File: src/rtl/dmni_ni_mc.sv
// dmni_ni_mc: multi-channel NI configuration block.
// CPU memory-mapped front end for N banked Hermes DMA channels and a queued
// BrLite transmit path. Adds an IRQ mask, sticky write-1-to-clear status bits,
// a BR_TX_DEPTH-deep TX FIFO and a request FSM toward the BrLite engine.
//
// Ports:
//   clk_i, rst_i                   clock, asynchronous active-high reset
//   irq_o                          registered |(IRQ_STATUS & IRQ_MASK)
//   cfg_en_i/cfg_we_i/cfg_addr_i   MMR strobe, write enable, word address
//   cfg_data_i/cfg_data_o          write data / registered read data
//   hermes_active_i                per-channel engine busy
//   hermes_rx_available_i          per-channel receive pending
//   hermes_flits_available_i       per-channel flits available (N*FLIT)
//   hermes_start_o                 one-cycle start pulse per channel
//   hermes_operation_o             hermes_op_t per channel
//   hermes_size_o/_size_2_o        per-channel sizes (N*32)
//   hermes_address_o/_address_2_o  per-channel addresses (N*32)
//   br_svc_rx_i/br_svc_ack_o       service FIFO not-empty / one-cycle pop
//   br_svc_data_i                  head service entry
//   br_local_busy_i                BrLite local port busy
//   br_req_o/br_ack_i/br_data_o    BrLite send handshake and payload
//
// Optional feature macro: DMNI_BR_WDT_EN enables the BrLite ack watchdog
// (BR_WDT_CYCLES). Without it a request waits for ack indefinitely.

package dmni_ni_mc_pkg;
  localparam int unsigned HERMES_OP_W = 1;

  typedef enum logic [HERMES_OP_W-1:0] {
    HERMES_OPERATION_SEND    = 1'b0,
    HERMES_OPERATION_RECEIVE = 1'b1
  } hermes_op_t;

  typedef struct packed {
    logic [7:0]  ksvc;
    logic [15:0] seq_source;
    logic [15:0] producer;
    logic [31:0] payload;
  } brlite_svc_t;

  typedef struct packed {
    logic [1:0]  service;
    logic [7:0]  ksvc;
    logic [15:0] target;
    logic [15:0] producer;
    logic [31:0] payload;
  } brlite_out_t;
endpackage

module dmni_ni_mc
  import dmni_ni_mc_pkg::*;
#(
  parameter int unsigned HERMES_FLIT_SIZE = 32,
  parameter int unsigned N_HERMES_CH      = 2,
  parameter int unsigned BR_TX_DEPTH      = 4,
  parameter int unsigned BR_WDT_CYCLES    = 1024
) (
  input  logic                                   clk_i,
  input  logic                                   rst_i,
  output logic                                   irq_o,
  input  logic                                   cfg_en_i,
  input  logic                                   cfg_we_i,
  input  logic [5:0]                             cfg_addr_i,
  input  logic [31:0]                            cfg_data_i,
  output logic [31:0]                            cfg_data_o,
  input  logic [N_HERMES_CH-1:0]                 hermes_active_i,
  input  logic [N_HERMES_CH-1:0]                 hermes_rx_available_i,
  input  logic [N_HERMES_CH*HERMES_FLIT_SIZE-1:0] hermes_flits_available_i,
  output logic [N_HERMES_CH-1:0]                 hermes_start_o,
  output logic [N_HERMES_CH*HERMES_OP_W-1:0]     hermes_operation_o,
  output logic [N_HERMES_CH*32-1:0]              hermes_size_o,
  output logic [N_HERMES_CH*32-1:0]              hermes_size_2_o,
  output logic [N_HERMES_CH*32-1:0]              hermes_address_o,
  output logic [N_HERMES_CH*32-1:0]              hermes_address_2_o,
  input  logic                                   br_svc_rx_i,
  output logic                                   br_svc_ack_o,
  input  brlite_svc_t                            br_svc_data_i,
  input  logic                                   br_local_busy_i,
  output logic                                   br_req_o,
  input  logic                                   br_ack_i,
  output brlite_out_t                            br_data_o
);

  localparam int unsigned SEL_W = (N_HERMES_CH > 1) ? $clog2(N_HERMES_CH) : 1;
  localparam int unsigned PTR_W = $clog2(BR_TX_DEPTH);
  localparam int unsigned CNT_W = PTR_W + 1;

  localparam logic [5:0] A_STATUS     = 6'h00, A_IRQ_STATUS = 6'h01, A_IRQ_MASK   = 6'h02;
  localparam logic [5:0] A_IRQ_CLEAR  = 6'h03, A_PENDING    = 6'h04, A_CH_SEL     = 6'h08;
  localparam logic [5:0] A_START      = 6'h09, A_OP         = 6'h0A, A_SIZE       = 6'h0B;
  localparam logic [5:0] A_SIZE2      = 6'h0C, A_ADDR       = 6'h0D, A_ADDR2      = 6'h0E;
  localparam logic [5:0] A_FLITS      = 6'h0F, A_SERVICE    = 6'h10, A_KSVC       = 6'h11;
  localparam logic [5:0] A_TARGET     = 6'h12, A_PRODUCER   = 6'h13, A_PAYLOAD    = 6'h14;
  localparam logic [5:0] A_BR_PUSH    = 6'h15, A_TX_COUNT   = 6'h16, A_SVC_KSVC   = 6'h18;
  localparam logic [5:0] A_SVC_PROD   = 6'h19, A_SVC_PAY    = 6'h1A, A_SVC_POP    = 6'h1B;

  typedef enum logic {S_IDLE, S_REQ} tx_state_t;

  // Elaboration-time guard on the legal parameter space
  if (N_HERMES_CH < 1 || N_HERMES_CH > 8 || HERMES_FLIT_SIZE < 1 || HERMES_FLIT_SIZE > 32 ||
      BR_TX_DEPTH < 2 || (BR_TX_DEPTH & (BR_TX_DEPTH - 1)) != 0 || BR_WDT_CYCLES < 1)
  begin : g_param_check
    $error("dmni_ni_mc: illegal parameter set");
  end

  // Configuration state
  logic [SEL_W-1:0] sel_q;
  hermes_op_t       op_q    [N_HERMES_CH];
  logic [31:0]      size_q  [N_HERMES_CH];
  logic [31:0]      size2_q [N_HERMES_CH];
  logic [31:0]      addr_q  [N_HERMES_CH];
  logic [31:0]      addr2_q [N_HERMES_CH];
  logic [6:0]       mask_q;
  logic             pending_q;
  logic             tx_done_q, tx_ovf_q, start_err_q, tx_to_q;
  brlite_out_t      stage_q;

  // TX FIFO and FSM state
  brlite_out_t      mem_q [BR_TX_DEPTH];
  logic [PTR_W-1:0] wr_ptr_q, rd_ptr_q;
  logic [CNT_W-1:0] cnt_q;
  tx_state_t        state_q;

  logic        wr_c, rd_c, push_req_c, push_ok_c, pop_c, start_req_c, svc_pop_c;
  logic        fifo_full_c, fifo_empty_c, wdt_expire_c;
  logic        done_evt_c, ovf_evt_c, start_err_evt_c, timeout_evt_c;
  logic [6:0]  clr_c, irq_status_c;
  logic [31:0] rdata_c;
  hermes_op_t  sel_op_c;
  logic [31:0] sel_size_c, sel_size2_c, sel_addr_c, sel_addr2_c, sel_flits_c;
  logic        sel_active_c;

  assign wr_c = cfg_en_i & cfg_we_i;
  assign rd_c = cfg_en_i & ~cfg_we_i;

  assign fifo_full_c  = (cnt_q == CNT_W'(BR_TX_DEPTH));
  assign fifo_empty_c = (cnt_q == '0);

  assign push_req_c  = wr_c && (cfg_addr_i == A_BR_PUSH) && cfg_data_i[0];
  assign start_req_c = wr_c && (cfg_addr_i == A_START) && cfg_data_i[0];
  assign svc_pop_c   = wr_c && (cfg_addr_i == A_SVC_POP) && cfg_data_i[0];
  assign clr_c       = (wr_c && cfg_addr_i == A_IRQ_CLEAR) ? {cfg_data_i[6:3], 3'b000} : 7'd0;

  // Ack has priority over watchdog expiry in the same cycle
  assign pop_c         = (state_q == S_REQ) && (br_ack_i || wdt_expire_c);
  assign done_evt_c    = (state_q == S_REQ) && br_ack_i;
  assign timeout_evt_c = (state_q == S_REQ) && !br_ack_i && wdt_expire_c;

  // A full FIFO still accepts a push when an entry leaves in the same cycle
  assign push_ok_c       = push_req_c && (!fifo_full_c || pop_c);
  assign ovf_evt_c       = push_req_c && !push_ok_c;
  assign start_err_evt_c = start_req_c && sel_active_c;

  assign irq_status_c = {tx_to_q, start_err_q, tx_ovf_q, tx_done_q, pending_q,
                         br_svc_rx_i, |hermes_rx_available_i};

`ifdef DMNI_BR_WDT_EN
  localparam int unsigned WDT_W = $clog2(BR_WDT_CYCLES + 1);
  logic [WDT_W-1:0] wdt_q;

  // Cycles spent in REQ; zero on the first request cycle
  always_ff @(posedge clk_i or posedge rst_i) begin
    if (rst_i)                 wdt_q <= '0;
    else if (state_q != S_REQ) wdt_q <= '0;
    else                       wdt_q <= wdt_q + WDT_W'(1);
  end

  assign wdt_expire_c = (state_q == S_REQ) && (wdt_q == WDT_W'(BR_WDT_CYCLES - 1));
`else
  assign wdt_expire_c = 1'b0;
`endif

  // Selected-channel view for reads and start checks
  always_comb begin
    sel_op_c     = HERMES_OPERATION_SEND;
    sel_size_c   = '0;
    sel_size2_c  = '0;
    sel_addr_c   = '0;
    sel_addr2_c  = '0;
    sel_flits_c  = '0;
    sel_active_c = 1'b0;
    for (int c = 0; c < int'(N_HERMES_CH); c++) begin
      if (sel_q == SEL_W'(c)) begin
        sel_op_c     = op_q[c];
        sel_size_c   = size_q[c];
        sel_size2_c  = size2_q[c];
        sel_addr_c   = addr_q[c];
        sel_addr2_c  = addr2_q[c];
        sel_flits_c  = 32'(hermes_flits_available_i[c*HERMES_FLIT_SIZE +: HERMES_FLIT_SIZE]);
        sel_active_c = hermes_active_i[c];
      end
    end
  end

  // Read mux; unmapped and write-only addresses return 0
  always_comb begin
    rdata_c = '0;
    case (cfg_addr_i)
      A_STATUS:     rdata_c = {16'd0, 8'(hermes_active_i), 5'd0, br_local_busy_i,
                               fifo_empty_c, fifo_full_c};
      A_IRQ_STATUS: rdata_c = 32'(irq_status_c);
      A_IRQ_MASK:   rdata_c = 32'(mask_q);
      A_PENDING:    rdata_c = 32'(pending_q);
      A_CH_SEL:     rdata_c = 32'(sel_q);
      A_OP:         rdata_c = 32'(sel_op_c);
      A_SIZE:       rdata_c = sel_size_c;
      A_SIZE2:      rdata_c = sel_size2_c;
      A_ADDR:       rdata_c = sel_addr_c;
      A_ADDR2:      rdata_c = sel_addr2_c;
      A_FLITS:      rdata_c = sel_flits_c;
      A_SERVICE:    rdata_c = 32'(stage_q.service);
      A_KSVC:       rdata_c = 32'(stage_q.ksvc);
      A_TARGET:     rdata_c = 32'(stage_q.target);
      A_PRODUCER:   rdata_c = 32'(stage_q.producer);
      A_PAYLOAD:    rdata_c = stage_q.payload;
      A_TX_COUNT:   rdata_c = 32'(cnt_q);
      A_SVC_KSVC:   rdata_c = 32'(br_svc_data_i.ksvc);
      A_SVC_PROD:   rdata_c = {br_svc_data_i.seq_source, br_svc_data_i.producer};
      A_SVC_PAY:    rdata_c = br_svc_data_i.payload;
      default:      rdata_c = '0;
    endcase
  end

  // MMR registers, sticky status, start pulses, service pop and IRQ output
  always_ff @(posedge clk_i or posedge rst_i) begin
    if (rst_i) begin
      sel_q          <= '0;
      mask_q         <= 7'h07;
      pending_q      <= 1'b0;
      tx_done_q      <= 1'b0;
      tx_ovf_q       <= 1'b0;
      start_err_q    <= 1'b0;
      tx_to_q        <= 1'b0;
      stage_q        <= '0;
      hermes_start_o <= '0;
      br_svc_ack_o   <= 1'b0;
      irq_o          <= 1'b0;
      cfg_data_o     <= '0;
      for (int c = 0; c < int'(N_HERMES_CH); c++) begin
        op_q[c]    <= HERMES_OPERATION_SEND;
        size_q[c]  <= '0;
        size2_q[c] <= '0;
        addr_q[c]  <= '0;
        addr2_q[c] <= '0;
      end
    end else begin
      if (rd_c) cfg_data_o <= rdata_c;

      if (wr_c) begin
        case (cfg_addr_i)
          A_IRQ_MASK: mask_q           <= cfg_data_i[6:0];
          A_PENDING:  pending_q        <= cfg_data_i[0];
          A_CH_SEL:   if (cfg_data_i < 32'(N_HERMES_CH)) sel_q <= SEL_W'(cfg_data_i);
          A_SERVICE:  stage_q.service  <= cfg_data_i[1:0];
          A_KSVC:     stage_q.ksvc     <= cfg_data_i[7:0];
          A_TARGET:   stage_q.target   <= cfg_data_i[15:0];
          A_PRODUCER: stage_q.producer <= cfg_data_i[15:0];
          A_PAYLOAD:  stage_q.payload  <= cfg_data_i;
          default: ;
        endcase
      end

      for (int c = 0; c < int'(N_HERMES_CH); c++) begin
        if (wr_c && sel_q == SEL_W'(c)) begin
          case (cfg_addr_i)
            A_OP:    op_q[c]    <= hermes_op_t'(cfg_data_i[HERMES_OP_W-1:0]);
            A_SIZE:  size_q[c]  <= cfg_data_i;
            A_SIZE2: size2_q[c] <= cfg_data_i;
            A_ADDR:  addr_q[c]  <= cfg_data_i;
            A_ADDR2: addr2_q[c] <= cfg_data_i;
            default: ;
          endcase
        end
      end

      // Set events override a coincident clear
      tx_done_q   <= done_evt_c      | (tx_done_q   & ~clr_c[3]);
      tx_ovf_q    <= ovf_evt_c       | (tx_ovf_q    & ~clr_c[4]);
      start_err_q <= start_err_evt_c | (start_err_q & ~clr_c[5]);
      tx_to_q     <= timeout_evt_c   | (tx_to_q     & ~clr_c[6]);

      hermes_start_o <= '0;
      if (start_req_c && !sel_active_c) hermes_start_o <= N_HERMES_CH'(1) << sel_q;

      // A pop request seen while the pulse is high is dropped
      br_svc_ack_o <= svc_pop_c && !br_svc_ack_o;

      irq_o <= |(irq_status_c & mask_q);
    end
  end

  // FIFO storage; contents are don't-care once pointers reset
  always_ff @(posedge clk_i) begin
    if (push_ok_c) mem_q[wr_ptr_q] <= stage_q;
  end

  // FIFO pointers/count and BrLite request FSM
  always_ff @(posedge clk_i or posedge rst_i) begin
    if (rst_i) begin
      wr_ptr_q  <= '0;
      rd_ptr_q  <= '0;
      cnt_q     <= '0;
      state_q   <= S_IDLE;
      br_req_o  <= 1'b0;
      br_data_o <= '0;
    end else begin
      if (push_ok_c) wr_ptr_q <= wr_ptr_q + PTR_W'(1);
      if (pop_c)     rd_ptr_q <= rd_ptr_q + PTR_W'(1);
      case ({push_ok_c, pop_c})
        2'b10:   cnt_q <= cnt_q + CNT_W'(1);
        2'b01:   cnt_q <= cnt_q - CNT_W'(1);
        default: ;
      endcase

      case (state_q)
        S_IDLE: begin
          if (!fifo_empty_c && !br_local_busy_i) begin
            state_q   <= S_REQ;
            br_req_o  <= 1'b1;
            br_data_o <= mem_q[rd_ptr_q];
          end
        end
        S_REQ: begin
          if (br_ack_i || wdt_expire_c) begin
            state_q  <= S_IDLE;
            br_req_o <= 1'b0;
          end
        end
        default: begin
          state_q  <= S_IDLE;
          br_req_o <= 1'b0;
        end
      endcase
    end
  end

  // Flatten per-channel registers onto the output buses
  for (genvar c = 0; c < int'(N_HERMES_CH); c++) begin : g_out
    assign hermes_operation_o[c*HERMES_OP_W +: HERMES_OP_W] = op_q[c];
    assign hermes_size_o[c*32 +: 32]      = size_q[c];
    assign hermes_size_2_o[c*32 +: 32]    = size2_q[c];
    assign hermes_address_o[c*32 +: 32]   = addr_q[c];
    assign hermes_address_2_o[c*32 +: 32] = addr2_q[c];
  end

endmodule

File: config.mk
export PLATFORM = ihp-sg13g2
export DESIGN_NAME = dmni_ni_mc
export DESIGN_NICKNAME = d
export VERILOG_FILES = /design/src/rtl/dmni_ni_mc.sv
export SDC_FILE = /design/constraint.sdc
export NUM_CORES = 1
export LEC_CHECK = 0
export BUFFER_PORTS_ARGS = -buffer_cell sg13g2_buf_2
export CAP_MARGIN = 20
export CORE_ASPECT_RATIO = 0.7
export CORE_MARGIN = 20
export CORE_UTILIZATION = 57
export CTS_BUF_LIST = sg13g2_buf_8 sg13g2_buf_16
export DETAILED_ROUTE_END_ITERATION = 12
export PLACE_DENSITY = 0.81
export RECOVER_POWER = 50
export SYNTH_ARGS = -nofsm -noshare
export SYNTH_HDL_FRONTEND = slang
export SYNTH_SLANG_ARGS = --single-unit
File: constraint.sdc
create_clock -name clk_i -period 12.9 [get_ports clk_i]
set_input_delay 2.58 -clock clk_i [delete_from_list [all_inputs] [get_ports clk_i]]
set_output_delay 2.58 -clock clk_i [all_outputs]
set_load 0.05 [all_outputs]
Yosys cells after proc, flatten, opt, wreduce, memory -nomap -nowiden
Memories as Yosys holds them, arrays and structs flattened. A register that Yosys moved wholly into a read port is not among the register bits.
Index checks and enable logic that the tools add are counted.
{"block": "op_classes", "eq_ne": 28, "bitwise_logic": 17, "order_cmp": 1, "n_addsub": 4, "div_mod_pow": 0, "mul": 0, "shift": 1, "reduce_logical": 48, "mux": 19}
{"op": "$pmux W32 S20", "count": 1}
{"op": "$mux W32", "count": 5}
{"op": "$eq A6 B5 Y1 const B", "count": 11}
{"op": "$eq A6 B4 Y1 const B", "count": 8}
{"op": "$reduce_and A2 Y1", "count": 19}
{"op": "$lt A32 B2 Y1 const B", "count": 1}
{"op": "$logic_and A1 B1 Y1", "count": 16}
{"op": "$eq A6 B2 Y1 const B", "count": 2}
{"op": "$mux W1", "count": 8}
{"op": "$and A7 B7 Y7", "count": 1}
{"op": "$mux W7", "count": 1}
{"op": "$not A1 Y1", "count": 7}
{"op": "$reduce_or A7 Y1", "count": 1}
{"op": "$and A1 B1 Y1", "count": 6}
{"op": "$eq A6 B1 Y1 const B", "count": 1}
{"op": "$eq A6 B3 Y1 const B", "count": 1}
{"op": "$logic_not A1 Y1", "count": 6}
{"op": "$logic_not A6 Y1", "count": 1}
{"op": "$pmux W3 S2", "count": 1}
{"op": "$add A2 B1 Y2 const B", "count": 2}
{"op": "$ne A2 B2 Y1 const B", "count": 2}
{"op": "$pmux W1 S2", "count": 2}
{"op": "$add A3 B1 Y3 const B", "count": 1}
{"op": "$eq A3 B3 Y1 const B", "count": 1}
{"op": "11 further kinds", "count": 13}
{"block": "word_totals", "mem_bits_ro": 0, "inputBits": 185, "latchBits": 0, "mem_bits_rw": 296, "n_memories": 1, "reg_bits": 390, "wordCells": 150, "out_inout_bits": 369}
{"name": "mem_q", "depth": 4, "width": 74, "read_ports": 1, "rd_ports_with_merged_regs": 1, "write_ports": 1, "line": "119", "source": "brlite_out_t mem_q [BR_TX_DEPTH];"}

Depth between registers and ports, before layout
Gate-level depths: netlist of run 1.
{"block": "depth", "ltp_word": 7, "ltp_mapped": 11, "mapped_depth_nobuf": 5}

Worst setup path after synthesis of run 1
OpenSTA, ideal clock, no wires.
{"block": "synth_timing", "kind": "input-to-reg", "from": "input port cfg_addr_i[5]", "to": "memory mem_q[1][13] in the netlist's numbering", "cell_stages": 11, "required_time_ns": 12.782, "setup_time_ns": 0.118, "slack_ns": 9.087, "arrival_time_ns": 3.695, "path_buffers": 6, "path_cell_list": "buf_4 -> nand2b_1 -> buf_4 -> nor4_2 -> buf_8 -> nand3_1 -> or2_1 -> buf_4 -> buf_16 -> buf_16 -> mux2_1"}
{"block": "synth_via", "elab_chain_cells": 6}
{"item": "start, declared", "line": "63", "source": "input logic [5:0] cfg_addr_i,"}
{"item": "$eq A6 B5 Y1", "line": "139", "source": "assign push_req_c = wr_c && (cfg_addr_i == A_BR_PUSH) && cfg_data_i[0];"}
{"item": "$logic_and A1 B1 Y1 (2 in series)", "line": "139"}
{"item": "$logic_and A1 B1 Y1", "line": "150", "source": "assign push_ok_c = push_req_c && (!fifo_full_c || pop_c);"}
{"item": "$mux W1", "line": "294", "source": "if (push_ok_c) mem_q[wr_ptr_q] <= stage_q;"}
{"item": "$mux W1 (implied by the code)", "line": "294"}
{"item": "end, declared", "line": "119"}
Every way passes these cells.

Worst setup path after layout of run 1
{"block": "layout_timing", "from": "input port cfg_addr_i[0]", "to": "memory mem_q[2][70] in the netlist's numbering"}
Same word-level chain as after synthesis.

==> results by group, run 1 <==
Global route
  • Vias in the first global route: ~27000
  • Largest net degree at the start of global routing: 17
  • Metal3 Track Usage GR: a little under a quarter
  • Initial antenna violation count: 0
  • Grt total ovfl: 0
  • First-pass GRT wire length: 237000 µm
  • Busiest grt layer: Metal2
  • Grt Metal4 use: ~1.8%
  • GR Layer Usage Metal2: 35.9%
  • All-Layer GR Usage: 14.9%

Job
  • Max Cap Viol: 0

Logic synthesis
  • Syn Inst Count: 2574
  • Top cell type's share of synthesized area: 58.0%
  • Number of library cell types mapped by synthesis: 34
  • Mapped cell area: 64200 µm²
  • Post-Syn Area per Cell: 25.0 µm²
  • Area contributors post-synth: dfrbpq_1 58%, mux2_1 22%, mux4_1 4.4%
  • Seq/Total Area, Yosys: about 58%
  • Yosys top cell by area: dfrbpq_1
  • Seq cells post-synth: 760
  • Synth Warn #: 1

Routing
  • Post-Route WL: 169000 µm
  • DRC: 0
  • WL/cell: roughly 48 µm
  • Via count: 25600
  • Post-route ant nets: 0
  • First drt pass iteration count: 5
  • Drt initial violations: approximately 2200
  • DR vias/cell: 7.24

Critical path
  • Critical Path AT: 5.55 ns
  • Cell mode on critical path: buf_1
  • Worst Path Max Fanout: 8
  • CP startpoint kind: primary input
  • Worst path max stage delay: between 0.6 and 0.7 ns
  • Kind of end point of the critical path: flip-flop
  • Top delay family on crit path: simple AND/OR/NAND/NOR gates
  • CP bufs+invs: 5
  • WP data required: around 13 ns
  • CP cell instances: buf_1 -> nand4_1 -> nor4_1 -> nand4_1 -> buf_1 -> buf_1 -> buf_1 -> buf_1 -> mux2_1
  • Kind of critical path: in2reg
  • CP max-delay cell: nand4_1

STA
  • Final setup vio count: 0
  • Period minus WS final: 5.34 ns
  • RSZ-0062 raised after global routing: no
  • Final hold viol count: 0
  • Max_slew headroom: a little over half
  • Worst-margin pin slew: 1.20 ns
  • Final Slew Violations: 0
  • Max-fanout violation count: 1
  • Setup ws final: 7.56 ns
  • Final clock skew: around 0.013 ns
  • Crit share post-route: 41.4%
  • Final setup TNS: 0 ns
  • Max Freq: about 190 MHz

Placed design
  • Post-Place Cell Area: 70500 µm²
  • Setup WS pre-CTS: around 7.7 ns
  • Detailed placement HPWL: roughly 140000 µm
  • Gp weighted congestion: approximately 0.63
  • Port Buffers: around 550

Status
  • Status: complete, but fails checks
  • Violated checks: fanout limit

Floorplan
  • Die W: between 400 and 500 µm
  • Starting Density: roughly 58%
  • Core Area: roughly 110000 µm²
  • Die Y: ~320 µm
  • DIE AREA: about 140000 µm²
  • Io pins: roughly 550
  • Well Taps: 0
  • Num rows: 73

Clock network
  • CTS sink cnt: 760
  • TritonCTS clock tree: done
  • TritonCTS Buffers: about 110
  • Post-CTS Hold Buffers: 0
  • Worst-Skew Late Latency: around 0.34 ns
  • # H-tree levels: 4
  • CTS resizes: 0
  • CTS max path bufs: 3
  • Clk root buf: buf_16
  • Post-CTS Setup Inserts: 0
  • Clock transition at the registers of the reported paths: 0.03 ns

Finish
  • Reg area: approximately 37000 µm²
  • Fill cells: approximately 4800
  • Fin area: 74900 µm²
  • Most common cell after layout, fill and taps aside: mux2_1
  • Nets: roughly 3700
  • Proportion of layout cells with a drive suffix above 1: between 8 and 9%
  • Commonest cells after routing, fill and taps aside: 789 x mux2_1, 760 x dfrbpq_1, 716 x buf_1, 296 x tiehi, 180 x buf_2
  • Area grow syn2layout: 16.6%
  • Area taken by multi-input logic gates: ~23000 µm²

Hold path
  • Hold WC Path Type: reg2reg

Power and ir drop
  • VDD IR max: between 1.5 and 2 mV
  • Leakage power total: between 2 and 3 µW
  • Power Dens Cells: 80.5 nW/µm²
cells in the mapped netlist, drive strengths merged:
library cell and count:
a21o 23, a21oi 18, a221oi 32, a22oi 138, and2 15, and3 8, and4 59, buf 336
dfrbpq 760, inv 46, mux2 789, mux4 74, nand2 41, nand2b 11, nand3 26, nand3b 4
nand4 69, nor2 14, nor2b 6, nor3 25, nor4 19, o21ai 45, or2 5, or3 2
or4 2, tiehi 1, xnor2 6
logic make-up after synthesis:
group / Yosys count / synth area share (%)
flip-flops: 760 / 58.0
XOR/XNOR: 6 / 0.136
multiplexers: 863 / 26.7
AND/OR/NAND/NOR: 306 / 5.09
buffers and inverters: 382 / 5.72
other: 1 / 0.0113
AO/OA/AOI/OAI: 256 / 4.40
through the flow:
step                      power (µW)  util (%)  cells  hold WS, ns
after floorplan                 3960         -   2869        0.263
after global placement          4080      63.7   3429        0.273
after detailed placement        4090      63.7   3429        0.283
after CTS                       6020      68.3   3542        0.285
after global routing            6130      67.7   3542        0.291
final                           6030      67.7   3543        0.285
state kept, by name, summed over array words and instances, names as in the netlist, 2 cells and up:
signal              flops
rd_ptr_q                2
cnt_q                   3
cfg_data_o             32
hermes_size_2_o        64
hermes_address_o       64
br_data_o              74
hermes_address_2_o     64
mask_q                  7
hermes_size_o          64
stage_q                74
hermes_operation_o      2
wr_ptr_q                2
mem_q                 296
hermes_start_o          2
tightest hold or removal path, cell delays in order (launching register included):
cell and delay, ns:
dfrbpq_1 0.18, nand2_1 0.04, o21ai_1 0.04
worst paths after layout:
kind | start | endpoint | slack, ns | depth (start not counted)
min in group asynchronous | rst_i | hermes_size_2_o[47]$_DFFE_PP0P_ | 2.58 | 2
worst min-delay path | mask_q[1]$_DFFE_PP1P_ | mask_q[1]$_DFFE_PP1P_ | 0.29 | 2
worst max-delay path | cfg_addr_i[0] | mem_q[2][70]$_DFFE_PP_ | 7.56 | 9
max in group asynchronous | rst_i | hermes_size_o[2]$_DFFE_PP0P_ | 8.48 | 9
worst max register to register | sel_q$_DFFE_PP0P_ | cfg_data_o[20]$_DFFE_PP0P_ | 10.38 | 10
worst min register to register | mask_q[1]$_DFFE_PP1P_ | mask_q[1]$_DFFE_PP1P_ | 0.29 | 2
layer usage:
| layer | wire length (µm) | vias up |
|---|---|---|
| Metal1 | - | 11800 |
| Metal2 | 82900 | 12400 |
| Metal3 | 71800 | 1329 |
| Metal4 | 12900 | 114 |
| Metal5 | 1510 | - |
power breakdown:
group / total, µW / internal, µW / switching, µW
combinational: 693 / 370 / 323
clock: 1960 / 1270 / 689
sequential: 3370 / 3290 / 77.3
total: 6030 / 4930 / 1090
cell type report:
cell class | count | share of cell area [%]
inverters | 46 | 0.334
tie cells | 296 | 2.87
multi-input cells | 1431 | 31.1
repair buffers | 896 | 9.12
flip-flops and latches | 760 | 49.7
clock buffers | 113 | 6.84
diodes | 1 | 0.00727
Power figures use the tool's default switching activity.
==> run 2, diff against run 1 <==
Settings changed: CORE_UTILIZATION 57 to 52, PLACE_DENSITY 0.81 to 0.78.
Clock period 12.9 ns to 4.7 ns, I/O delays scaled along.
==> results by group, run 2 (synthesized netlist as in run 1, its figures left out) <==
Critical path
  • WP data required: 4.92 ns (was 13.11 ns)
  • CP startpoint kind: primary input (unchanged)
  • Critical Path AT: 3.92 ns (was 5.55 ns)
  • Crit path from: cfg_addr_i[1] (was cfg_addr_i[0])
  • Kind of critical path: in2reg (unchanged)
  • Reg-to-Reg Start: sel_q$_DFFE_PP0P_ (unchanged)
  • Worst Path Max Fanout: 8 (unchanged)
  • Kind of end point of the critical path: flip-flop (unchanged)

Global route
  • Initial antenna violation count: 0 (unchanged)
  • All-Layer GR Usage: 13.9% (was 14.9%)
  • First-pass GRT wire length: 239000 µm (was 237000 µm)
  • Largest net degree at the start of global routing: 17 (unchanged)
  • Grt total ovfl: 0 (unchanged)
  • Vias in the first global route: 26500 (was 26600)

STA
  • Post-Route Hold Slack: 0.294 ns (was 0.285 ns)
  • Max-fanout violation count: 1 (unchanged)
  • Final setup vio count: 0 (unchanged)
  • Period minus WS final: between 3 and 4 ns
  • Final clock skew: 0.0283 ns (was 0.0126 ns)
  • RSZ-0062 raised after global routing: no (unchanged)
  • Final hold viol count: 0 (unchanged)
  • Crit share post-route: 78.8%
  • Final setup TNS: 0 ns (unchanged)
  • Max_slew headroom: 39.2% (was 52.1%)
  • Final Slew Violations: 0 (unchanged)
  • Worst-margin pin slew: 1.52 ns (was 1.20 ns)
  • Max Freq: ~270 MHz
  • Setup ws final: 0.998 ns (was 7.56 ns)

Placed design
  • Gp weighted congestion: 0.645 (was 0.634)
  • Setup WS pre-CTS: 0.844 ns (was 7.68 ns)
  • Port Buffers: 553 (unchanged)
  • Post-Place Cell Area: 70700 µm² (was 70500 µm²)
  • Detailed placement HPWL: 138000 µm (was 136000 µm)

Power and ir drop
  • Power Dens Cells: 220 nW/µm² (was 80.5 nW/µm²)
  • Tot Pwr: 16500 µW (was 6030 µW)
  • Leakage power total: 3.48 µW (was 2.77 µW)
  • VDD IR max: 3.44 mV (was 1.83 mV)

Clock network
  • CTS max path bufs: 3 (unchanged)
  • TritonCTS clock tree: done (unchanged)
  • Clock transition at the registers of the reported paths: 0.02 ns (was 0.03 ns)
  • Post-CTS Hold Buffers: 0 (unchanged)
  • Worst-Skew Late Latency: 0.36 ns (was 0.34 ns)
  • TritonCTS Buffers: 112 (unchanged)
  • CTS sink cnt: 760 (unchanged)
  • Post-CTS Setup Inserts: 0 (unchanged)
  • Clk root buf: buf_16 (unchanged)
  • # H-tree levels: 4 (unchanged)
  • CTS resizes: 0 (unchanged)

Finish
  • Proportion of layout cells with a drive suffix above 1: 9.01% (was 8.39%)
  • Area grow syn2layout: 16.9% (was 16.6%)
  • Largest register FFs: 296 (unchanged)
  • Most flops, register: mem_q (unchanged)
  • Commonest cells after routing, fill and taps aside: 789 x mux2_1, 760 x dfrbpq_1, 715 x buf_1, 296 x tiehi, 201 x buf_2 (was 789 x mux2_1, 760 x dfrbpq_1, 716 x buf_1, 296 x tiehi, 180 x buf_2)
  • Largest regs: mem_q x296, br_data_o x74, stage_q x74 (unchanged)
  • Nets: 3750 (was 3728)
  • Ant diodes: 0 (was 1)
  • Reg area: 37200 µm² (unchanged)
  • Fin area: 75100 µm² (was 74900 µm²)
  • Most common cell after layout, fill and taps aside: mux2_1 (unchanged)
  • Fill cells: 5655 (was 4750)
  • Area taken by multi-input logic gates: 23300 µm² (about the same)

Status
  • Violated checks: fanout limit (unchanged)
  • Status: complete, but fails checks (unchanged)

Routing
  • Post-route ant nets: 0 (unchanged)
  • WL Metal3: 75500 µm (was 71800 µm)
  • Highest metal used: Metal5 (unchanged)
  • Drt initial violations: 2289 (was 2155)
  • Via count: 25800 (was 25600)
  • DRC: 0 (unchanged)
  • Post-Route WL: 171000 µm (was 169000 µm)
  • First drt pass iteration count: 5 (unchanged)
  • WL/cell: 48.0 µm (was 47.7 µm)
  • Wire length on Metal4: 11000 µm (was 12900 µm)
  • Metal2 WL: 83500 µm (was 82900 µm)
  • DR vias/cell: 7.24 (about the same)

Floorplan
  • Well Taps: 0 (unchanged)
  • Die Y: 334 µm (was 321 µm)
  • Die W: 460 µm (was 441 µm)
  • Core Area: 122000 µm² (was 111000 µm²)
  • Num rows: 77 (was 73)
  • DIE AREA: 154000 µm² (was 142000 µm²)
  • Starting Density: 52.6% (was 58.1%)
  • Io pins: 554 (unchanged)

Hold path
  • Hold WC Path Type: reg2reg (unchanged)
  • Min-delay src: mask_q[1]$_DFFE_PP1P_ (unchanged)

Job
  • Max Cap Viol: 0 (unchanged)
==> run 2: changes by cell type in the layout (fill, tap and decap cells not counted), sizes merged <==
cell / previous run / this run
antennanp: 1 / 0
buf: 1009 / 1031
==> run 2: critical path: stages <==
cell     delay (ns)
buf_1          0.09
buf_1          0.19
nor2b_1        0.54
nand3_1        0.20
nor3_1         1.18
buf_2          0.38
buf_1          0.20
mux2_1         0.20
==> run 2: layer usage <==
metal	up-vias	track usage, %
Metal1	11800	-
Metal2	12600	33.1
Metal3	1317	22.4
Metal4	86	1.07
Metal5	-	0.212
==> run 2: final timing paths <==
path	endpoint	slack, ns	cells past startpoint
min in group asynchronous	hermes_size_2_o[28]$_DFFE_PP0P_	1.05	2
hold / removal	mask_q[1]$_DFFE_PP1P_	0.29	2
setup reg to reg	cfg_data_o[25]$_DFFE_PP0P_	2.18	11
hold reg to reg	mask_q[1]$_DFFE_PP1P_	0.29	2
max in group asynchronous	br_data_o[6]$_DFFE_PP0P_	2.20	8
setup / recovery	hermes_address_2_o[8]$_DFFE_PP0P_	1.0	8
==> run 2: metrics by stage <==
step / util (%) / std cells
2_1_floorplan: - / 2869
3_3_place_gp: 57.9 / 3451
3_5_place_dp: 57.9 / 3451
4_1_cts: 62.1 / 3564
5_1_grt: 61.5 / 3564
6_report: 61.5 / 3564
==> run 2: layout make-up <==
cell class / instances / area share [%]
tie: 296 / 2.86
sequential: 760 / 49.6
timing repair buffer: 918 / 9.38
clock buffer: 113 / 6.82
inverter: 46 / 0.333
multi-input combinational: 1431 / 31.0
==> run 2: power breakdown <==
group	switching [µW]	internal, µW
registers	201	9040
logic	898	1020
clock network	1890	3490
total	2980	13500
